`config.mk`:
```
export PLATFORM = ihp-sg13g2
export DESIGN_NAME = mem_arbiter
export DESIGN_NICKNAME = d
export VERILOG_FILES = /design/src/rtl/mem_arbiter.sv
export SDC_FILE = /design/constraint.sdc
export NUM_CORES = 1
export LEC_CHECK = 0
export BUFFER_PORTS_ARGS = -buffer_cell sg13g2_buf_2
export CORE_ASPECT_RATIO = 0.8
export CORE_MARGIN = 24
export CORE_UTILIZATION = 35
export DETAILED_ROUTE_END_ITERATION = 10
export PLACE_DENSITY_LB_ADDON = 0.1
export SYNTH_ARGS = -nofsm -noshare
export SYNTH_HDL_FRONTEND = slang
export SYNTH_SLANG_ARGS = --single-unit
```
`constraint.sdc`:
```
create_clock -name clock -period 0.95 [get_ports clock]
set_input_delay 0.2375 -clock clock [delete_from_list [all_inputs] [get_ports clock]]
set_output_delay 0.2375 -clock clock [all_outputs]
set_load 0.01 [all_outputs]
```
`src/rtl/mem_arbiter.sv`:
```
// rtl/mem_arbiter.sv - arbitrates I/D cache block requests onto one shared memory port
// ARB_ROUND_ROBIN_EN: alternate grants on simultaneous requests; undefined -> data cache always wins.
module mem_arbiter #(
  parameter int ADDR_W  = 6,
  parameter int BLOCK_W = 128
) (
  input  logic               clock,
  input  logic               reset,
  input  logic               icache_read,
  input  logic [ADDR_W-1:0]  icache_address,
  output logic [BLOCK_W-1:0] icache_readdata,
  output logic               icache_busywait,
  input  logic               dcache_read,
  input  logic               dcache_write,
  input  logic [ADDR_W-1:0]  dcache_address,
  input  logic [BLOCK_W-1:0] dcache_writedata,
  output logic [BLOCK_W-1:0] dcache_readdata,
  output logic               dcache_busywait,
  output logic               mem_read,
  output logic               mem_write,
  output logic [ADDR_W-1:0]  mem_address,
  output logic [BLOCK_W-1:0] mem_writedata,
  input  logic [BLOCK_W-1:0] mem_readdata,
  input  logic               mem_busywait
);

  typedef enum logic [1:0] {IDLE, SERVE_I, SERVE_D} state_t;

  state_t state, state_next;
  logic   seen_busy;
  logic   i_req, d_req;
  logic   in_serve, complete;
  logic   grant_i, grant_d;
  logic   prefer_d;

  assign i_req    = icache_read;
  assign d_req    = dcache_read | dcache_write;
  assign in_serve = (state != IDLE);
  // A transaction only ends after memory has visibly been busy at least once.
  assign complete = in_serve && seen_busy && !mem_busywait;

`ifdef ARB_ROUND_ROBIN_EN
  logic last_grant_d;

  always_ff @(posedge clock or negedge reset) begin
    if (!reset) begin
      last_grant_d <= 1'b0;
    end else if (grant_d) begin
      last_grant_d <= 1'b1;
    end else if (grant_i) begin
      last_grant_d <= 1'b0;
    end
  end

  assign prefer_d = !last_grant_d;
`else
  assign prefer_d = 1'b1;
`endif

  always_ff @(posedge clock or negedge reset) begin
    if (!reset) begin
      state <= IDLE;
    end else begin
      state <= state_next;
    end
  end

  always_comb begin
    state_next = state;
    grant_i    = 1'b0;
    grant_d    = 1'b0;
    case (state)
      IDLE: begin
        if (d_req && (!i_req || prefer_d)) begin
          grant_d    = 1'b1;
          state_next = SERVE_D;
        end else if (i_req) begin
          grant_i    = 1'b1;
          state_next = SERVE_I;
        end
      end
      SERVE_I, SERVE_D: begin
        if (complete) begin
          state_next = IDLE;
        end
      end
      default: state_next = IDLE;
    endcase
  end

  // Memory port is driven only from the registers captured at grant time.
  always_ff @(posedge clock or negedge reset) begin
    if (!reset) begin
      seen_busy     <= 1'b0;
      mem_read      <= 1'b0;
      mem_write     <= 1'b0;
      mem_address   <= '0;
      mem_writedata <= '0;
    end else if (grant_d) begin
      seen_busy     <= 1'b0;
      mem_read      <= !dcache_write;
      mem_write     <= dcache_write;
      mem_address   <= dcache_address;
      mem_writedata <= dcache_writedata;
    end else if (grant_i) begin
      seen_busy     <= 1'b0;
      mem_read      <= 1'b1;
      mem_write     <= 1'b0;
      mem_address   <= icache_address;
      mem_writedata <= '0;
    end else if (complete) begin
      seen_busy     <= 1'b0;
      mem_read      <= 1'b0;
      mem_write     <= 1'b0;
    end else if (in_serve && mem_busywait) begin
      seen_busy     <= 1'b1;
    end
  end

  assign icache_readdata = (state == SERVE_I) ? mem_readdata : '0;
  assign dcache_readdata = (state == SERVE_D) ? mem_readdata : '0;

  // Stall drops during the completion cycle so the cache captures data at that edge.
  assign icache_busywait = i_req && !((state == SERVE_I) && complete);
  assign dcache_busywait = d_req && !((state == SERVE_D) && complete);

endmodule
```
== Word-level counts from Yosys, hierarchy flattened ==
Cells that the tools add are included.
Word-level totals
  flip-flop bits (word level): 139
  bits of input ports: 274
  logic and storage cells: 53
Cells by class
  equality and inequality tests: 4
  mux-type cells: 24
  bitwise logic cells: 1
  reduce and logical (&&, ||, !) cells: 18
Operators with widths (count)
  128-bit 2-to-1 mux: 4
  1-bit 2-to-1 mux: 14
  6-bit 2-to-1 mux: 2
  1-bit logical AND: 7
  2-bit 2-to-1 mux: 3
  1-bit logical NOT: 4
  2-bit one-hot mux with 2 select lines: 1
  2-bit nonzero test: 2
  4-bit nonzero test: 1
  3-bit != test (second input constant): 1
  3-bit nonzero test: 1
  2-bit by 1-bit equality test with 1-bit output (second input constant): 1
  2-bit equality test (second input constant): 1
  2-bit logical NOT: 1
  2-bit != test (second input constant): 1
  2-bit AND reduction: 1
  2-bit OR reduction: 1
  1-bit OR: 1

== Logic depth before layout (Yosys ltp) ==
Gate-level depths: netlist (run 1).
  depth in word-level cells: 6
  mapped depth: 6

== Worst setup path after synthesis (run 1) ==
Ideal clock, no wire load.
  path type: reg2out
  from: register state[0]
  to: output icache_readdata[100]
  arrival time: 0.704 ns
  data required time: 0.712 ns
  slack: 0.008 ns
  stages on the path, launching flop included: 6
  path buffers: 3
  cell sequence: dfrbpq_1 nor2b_1 buf_2 buf_2 buf_2 and2_1
On the way
  word-level cells in the longest chain between the ends: 2
RTL lines
  start: declaration: line 29  | state_t state, state_next;
  start signal: assignment: line 64  | state <= state_next;
  2-bit by 1-bit equality test with 1-bit output: line 120  | assign icache_readdata = (state == SERVE_I) ? mem_readdata : '0;
  128-bit 2-to-1 mux: line 120
  end: declaration: line 11  | output logic [BLOCK_W-1:0] icache_readdata,
Every way passes these cells.

== Worst setup path in the final report (run 1) ==
  from: register state[0]
  to: output dcache_readdata[118]
On the way
  word-level cells in the longest chain between the ends: 2
RTL lines
  2-bit equality test: line 121  | assign dcache_readdata = (state == SERVE_D) ? mem_readdata : '0;
  128-bit 2-to-1 mux: line 121
  end: declaration: line 17  | output logic [BLOCK_W-1:0] dcache_readdata,
Every way passes these cells.

==> flow_summary.ini, run 1 <==
[synth]
avgSynthCellArea_sq_um = 14.8
synth_top_area_share_pct = 50.1
yosys.area.top_type = dfrbpq_1
synthCells = 915
netlist_top_cells_area = dfrbpq_1, and2_1, o21ai_1, nand3_1, inv_1
synth_warnings = 1
yosysUniqueCellTypes = 23
syn_nets = 1189
ys_seq_area_share_pct = 50.1
synth_seq_cells = 139
synth_area_sq_um = 13600

[worst_setup_path]
r2r_start = state[0]$_DFFE_PN0P_
r2r.worst_path.cells = 7
crit_type = register to output port
worst_ep_arrival_time_ps = 1180
end_kind = output port
cp-start-kind = register
crit_path_max_fanout = 8
reg2reg_to = mem_writedata[4]$_DFFE_PN0P_
r2r_slack_ps = -90
required_ps = 710

[sta]
drv_fanout = 1
fin_crit_ps = 1410
fmax_ghz = 0.707
hold_viol = 0
setup_viol_count_final = 369
worst_slew_pin_slew_ps = 251
slew_headroom_pct = 90.0
skew_ps = 16.8
rsz0062_at_grt = true
setup_ws_ps = -465
finalCritPeriodShare_pct = 149
finalMaxSlewViolations = 0

[min_path]
holdPathEnd = mem_writedata[115]$_DFFE_PN0P_
hp-class = input pin to register
hold_path.startpoint = dcache_writedata[115]
whs_path_depth = 3

[detailed_routing]
route.detailed.drc = 0
vias = 9752
wl_metal4_um = 3140
vias_per_cell = 5.45
dr.pass1.iters = 4
drt-metal2-wl_um = 33300
wl_per_cell_um = 39.1
wl_metal3_um = 32600
ant_nets = 0
routed_wl_um = 69900
first_iter_violations = 484

[placed_design]
gp_congestion = 0.772
dp_hpwl_um = 58300
place_inst = 1697
pre_cts_slack_ps = -172
placed_area_sq_um = 21400
port_buffers = 667

[floorplan]
coreArea_sq_um = 37400
start_util_pct = 36.3
ios = 668
die_h_um = 224
die_area_sq_um = 60100
die_w_um = 268
rows = 45
nWellTaps = 0

[final_layout]
multi_input_area_sq_um = 5190
diodes = 0
finalNonFillerCells = 1788
syn_to_final_growth_pct = 98.7
fin_nets = 2053
final_cell_area_sq_um = 27000
regArea_sq_um = 6860
drive_above_1_share_pct = 52.2
fillers = 1630

[power_and_ir_drop]
clkPwrFrac_pct = 19.1
p_int_uw = 27100
ir_drop_v = 0.0193
p_comb_share_pct = 47.3
p_seq_share_pct = 33.6
switching_share_pct = 28.1
power_leakage_uw = 1.01
p_switching_uw = 10600
p_per_area_nw_per_um2 = 1400

[clock_tree]
htree_levels = 5
cts_tree = done
clock-root-buffer = buf_8
path_clk_slew_ps = 30
clockBufferDepth = 3
cts.sinks = 139
clock_latency_ps = 370
numCtsBuffers = 49

[global_route]
grt_pass1_wl_um = 91900
grt_pass1_vias = 10300
track_usage_pct = 14.2
antenna_found_initial = 0
grt_max_degree = 17
global_route.overflow_total = 0

[status]
outcome = finished with violations
violations = max-fanout violations, negative setup slack

[job]
max-cap-violations = 0
[synthesized netlist by cell type (all sizes together)]
cell and instances:
mux2 3, buf 78, nand2b 2, inv 136
o21ai 137, a21o 1, nor2b 6, a21oi 9
a22oi 3, nand3 129, nand3b 1, nand2 3
dfrbpq 139, nor2 3, or2 2, nor3 4
and2 259
[routing by layer]
metal	share of wire (%)	global-route usage, %
Metal5	1.2	0.636
Metal4	4.5	1.60
Metal3	47	24.6
Metal2	48	30.6
[flip-flops by register name, summed over array words and instances (netlist names)]
| register | cells |
|---|---|
| mem_writedata | 128 |
| mem_write | 1 |
| seen_busy | 1 |
| state | 2 |
| mem_address | 6 |
| mem_read | 1 |
[logic make-up (layout without fill, tap and decap cells)]
logic type / count (synthesis) / count (layout) / share of synthesized area, %
buffers and inverters: 214 / 1087 / 12.0
AO/OA/AOI/OAI: 150 / 150 / 10.1
AND/OR/NAND/NOR: 409 / 409 / 27.3
flip-flops: 139 / 139 / 50.1
multiplexers: 3 / 3 / 0.401
[metrics by stage]
step | power, uW | util (%) | hold slack (ps) | TNS, ps
detailed placement | 25100 | 57.2 | 289 | -30910
global placement | 25000 | 57.2 | 286 | -29310
global route | 39200 | 72.2 | 0.463 | -136010
finish | 37700 | 72.2 | 35.5 | -113190
floorplan | 17700 | - | 266 | 0
CTS | 35400 | 67.8 | 0.372 | -114480
[placed cells by master, fill, tap and decap left out, drive strengths merged]
| cell | netlist | final |
|---|---|---|
| a21o | 1 | 1 |
| buf | 78 | 926 |
| nand3b | 1 | 1 |
| nor2 | 3 | 3 |
| nand2b | 2 | 2 |
| or2 | 2 | 2 |
| inv | 136 | 147 |
| nor2b | 6 | 6 |
| dlygate4sd3 | 0 | 14 |
| a22oi | 3 | 3 |
| o21ai | 137 | 137 |
| nand2 | 3 | 3 |
| dfrbpq | 139 | 139 |
| a21oi | 9 | 9 |
| nand3 | 129 | 129 |
| nor3 | 4 | 4 |
| and2 | 259 | 259 |
| mux2 | 3 | 3 |
[what timing repair did]
item,4_1_cts,5_1_grt
setup buffers,14,9
pin swaps,156,60
endpoints found under the setup margin,379,415
hold buffers,0,14
hold endpoints to repair,0,14
gates resized for setup,197,140
[worst max path at each step]
stage	start	endpoint	slack, ps	cells after the start
floorplan	state[0]$_DFFE_PN0P_	icache_readdata[100]	8	5
global placement	state[0]$_DFFE_PN0P_	dcache_readdata[21]	-150	7
detailed placement	state[0]$_DFFE_PN0P_	icache_readdata[104]	-170	5
CTS	state[0]$_DFFE_PN0P_	dcache_readdata[76]	-470	7
global route	state[0]$_DFFE_PN0P_	dcache_readdata[113]	-520	7
finish	state[0]$_DFFE_PN0P_	dcache_readdata[118]	-460	7
[cell type report]
| class | instances | share of cell area [%] |
|---|---|---|
| Clock buffer | 49 | 5.57 |
| Clock inverter | 11 | 0.222 |
| Inverter | 136 | 2.75 |
| Multi-Input combinational cell | 562 | 19.2 |
| Sequential cell | 139 | 25.4 |
| Timing Repair Buffer | 891 | 46.8 |
[power groups by stage]
stage | Clock [uW] | Combinational (uW) | Sequential (uW)
4_1_cts | 7250 | 15700 | 12500
6_report | 7190 | 17800 | 12700
2_1_floorplan | 0 | 4850 | 12900
5_1_grt | 7570 | 18800 | 12800
3_3_place_gp | 0 | 12500 | 12500
3_5_place_dp | 0 | 12600 | 12500
[critical path, cell delays in order (launching register included)]
cell      delay, ps
dfrbpq_1        180
buf_2            80
nor2b_2          90
buf_8           130
buf_16           80
buf_16           70
and2_1           90
buf_2           110
(Power assumes the default switching activity.)
==> run 2: changes to the inputs <==
--- a/config.mk
+++ b/config.mk
@@ -14,3 +14,4 @@
 export SYNTH_ARGS = -nofsm -noshare
 export SYNTH_HDL_FRONTEND = slang
 export SYNTH_SLANG_ARGS = --single-unit
+export TNS_END_PERCENT = 50
==> flow_summary.ini, run 2 (synthesis gave the netlist of run 1 again) <==
[status]
outcome = finished with violations
violations = max-fanout violations, negative setup slack

[sta]
hold_viol = 0
worst_slew_pin_slew_ps = 236
setup_ws_ps = -462
setup_viol_count_final = 357
fmax_ghz = 0.708
skew_ps = 15.3
finalMaxSlewViolations = 0
slew_headroom_pct = 90.6
rsz0062_at_grt = true
fin_crit_ps = 1410
finalCritPeriodShare_pct = 149
drv_fanout = 1

[floorplan]
start_util_pct = 36.3
ios = 668
die_h_um = 224
die_area_sq_um = 60100
coreArea_sq_um = 37400
rows = 45
nWellTaps = 0
die_w_um = 268

[worst_setup_path]
crit_path_max_fanout = 5
path_cells = buf_2 > nor2b_2 > buf_8 > buf_16 > buf_8 > and2_1 > buf_2
crit_type = register to output port
path_buf_inv = 5
path_delay_family = buffers and inverters
cp-start-kind = register
slowest_delay_ps = 180
worst_ep_arrival_time_ps = 1170
worst_path_max_delay_cell = dfrbpq_2
required_ps = 710
end_kind = output port

[detailed_routing]
vias = 9618
wl_metal4_um = 2540
routed_wl_um = 68200
route.detailed.drc = 0
vias_per_cell = 5.39
drt-metal2-wl_um = 32600
wl_metal3_um = 32400
dr.pass1.iters = 4
ant_nets = 0
top_layer = Metal5
wl_per_cell_um = 38.2
first_iter_violations = 480

[global_route]
grt_pass1_vias = 10200
grt_max_degree = 17
global_route.overflow_total = 0
grt_pass1_wl_um = 90200
antenna_found_initial = 0
track_usage_pct = 14.0

[final_layout]
regArea_sq_um = 6810
mostFrequentLayoutCell = buf_2
finalNonFillerCells = 1784
fin_nets = 2049
final_cell_mix = buf_2, and2_1, buf_8
fillers = 1797
drive_above_1_share_pct = 49.7
multi_input_area_sq_um = 5170
syn_to_final_growth_pct = 88.7
final_cell_area_sq_um = 25600
top_register = mem_writedata
top_regs = mem_writedata x128, mem_address x6, state x2
diodes = 0
largest_register_ffs = 128

[clock_tree]
cts.sinks = 139
clockBufferDepth = 3
htree_levels = 5
path_clk_slew_ps = 30
clock-root-buffer = buf_8
clock_latency_ps = 370
cts_tree = done
numCtsBuffers = 49

[placed_design]
gp_congestion = 0.772
placed_area_sq_um = 21400
place_inst = 1697
port_buffers = 667
dp_hpwl_um = 58300

[job]
max-cap-violations = 0

[power_and_ir_drop]
clkPwrFrac_pct = 20.4
p_seq_share_pct = 35.4
p_switching_uw = 10100
power.total_uw = 35200
p_comb_share_pct = 44.1
p_per_area_nw_per_um2 = 1370
power_leakage_uw = 1.04
ir_drop_v = 0.0371
switching_share_pct = 28.8
p_int_uw = 25100

[min_path]
hp-class = input pin to register
[run 2: changes by cell type in the layout (fill, tap and decap cells not counted), sizes merged]
cell,delta
buf,-6
dlygate4sd3,+2
[run 2: stage by stage]
stage          TNS (ps)  utilization [%]  hold WS (ps)  worst slack, ps
4_1_cts         -112500             65.0         0.645             -469
2_1_floorplan         0                -           266             8.32
3_3_place_gp     -29310             57.2           286             -151
5_1_grt         -130780             68.5       -0.0470             -524
6_report        -110490             68.5          36.3             -462
3_5_place_dp     -30910             57.2           289             -172
[run 2: final timing paths]
kind | startpoint | end | slack (ps) | depth (start not counted)
hold reg to reg | mem_writedata[93]$_DFFE_PN0P_ | mem_writedata[93]$_DFFE_PN0P_ | 290 | 2
max in group asynchronous | reset | mem_writedata[38]$_DFFE_PN0P_ | 420 | 3
setup reg to reg | state[1]$_DFFE_PN0P_ | mem_writedata[4]$_DFFE_PN0P_ | -60 | 7
hold / removal | dcache_writedata[115] | mem_writedata[115]$_DFFE_PN0P_ | 40 | 3
min in group asynchronous | reset | mem_writedata[36]$_DFFE_PN0P_ | 120 | 1
setup / recovery | state[0]$_DFFE_PN0P_ | dcache_readdata[21] | -460 | 7
[run 2: repair_timing]
item,4_1_cts,5_1_grt
gates resized for setup,127,72
endpoints found under the hold margin,0,16
setup buffers,7,4
setup endpoints to repair,379,421
hold buffers,0,16
pin swaps,124,48
cloned,0,0
[run 2: worst reg2reg max path: stages, from the launching register on]
cell      delay [ps]
dfrbpq_2         190
buf_1             80
or2_1            130
a21oi_2          130
buf_8            130
buf_16            80
buf_2             80
o21ai_1           80
[run 2: power by group through the flow]
stage / Clock, uW / Sequential, uW / Combinational (uW)
2_1_floorplan: 0 / 12900 / 4850
3_3_place_gp: 0 / 12500 / 12500
3_5_place_dp: 0 / 12500 / 12600
4_1_cts: 7250 / 12500 / 14100
5_1_grt: 7560 / 12600 / 16500
6_report: 7180 / 12500 / 15500
[run 2: cell type report]
class	instances	share of cell area [%]
sequential	139	26.6
timing repair buffer	887	44.3
clock inverter	11	0.234
multi-input combinational	562	20.2
inverter	136	2.90
clock buffer	49	5.87
[run 2: per-layer routing]
layer | vias up | track usage [%]
Metal4 | 22 | 1.19
Metal1 | 4720 | -
Metal2 | 4616 | 30.2
Metal5 | - | 0.636
Metal3 | 260 | 24.5
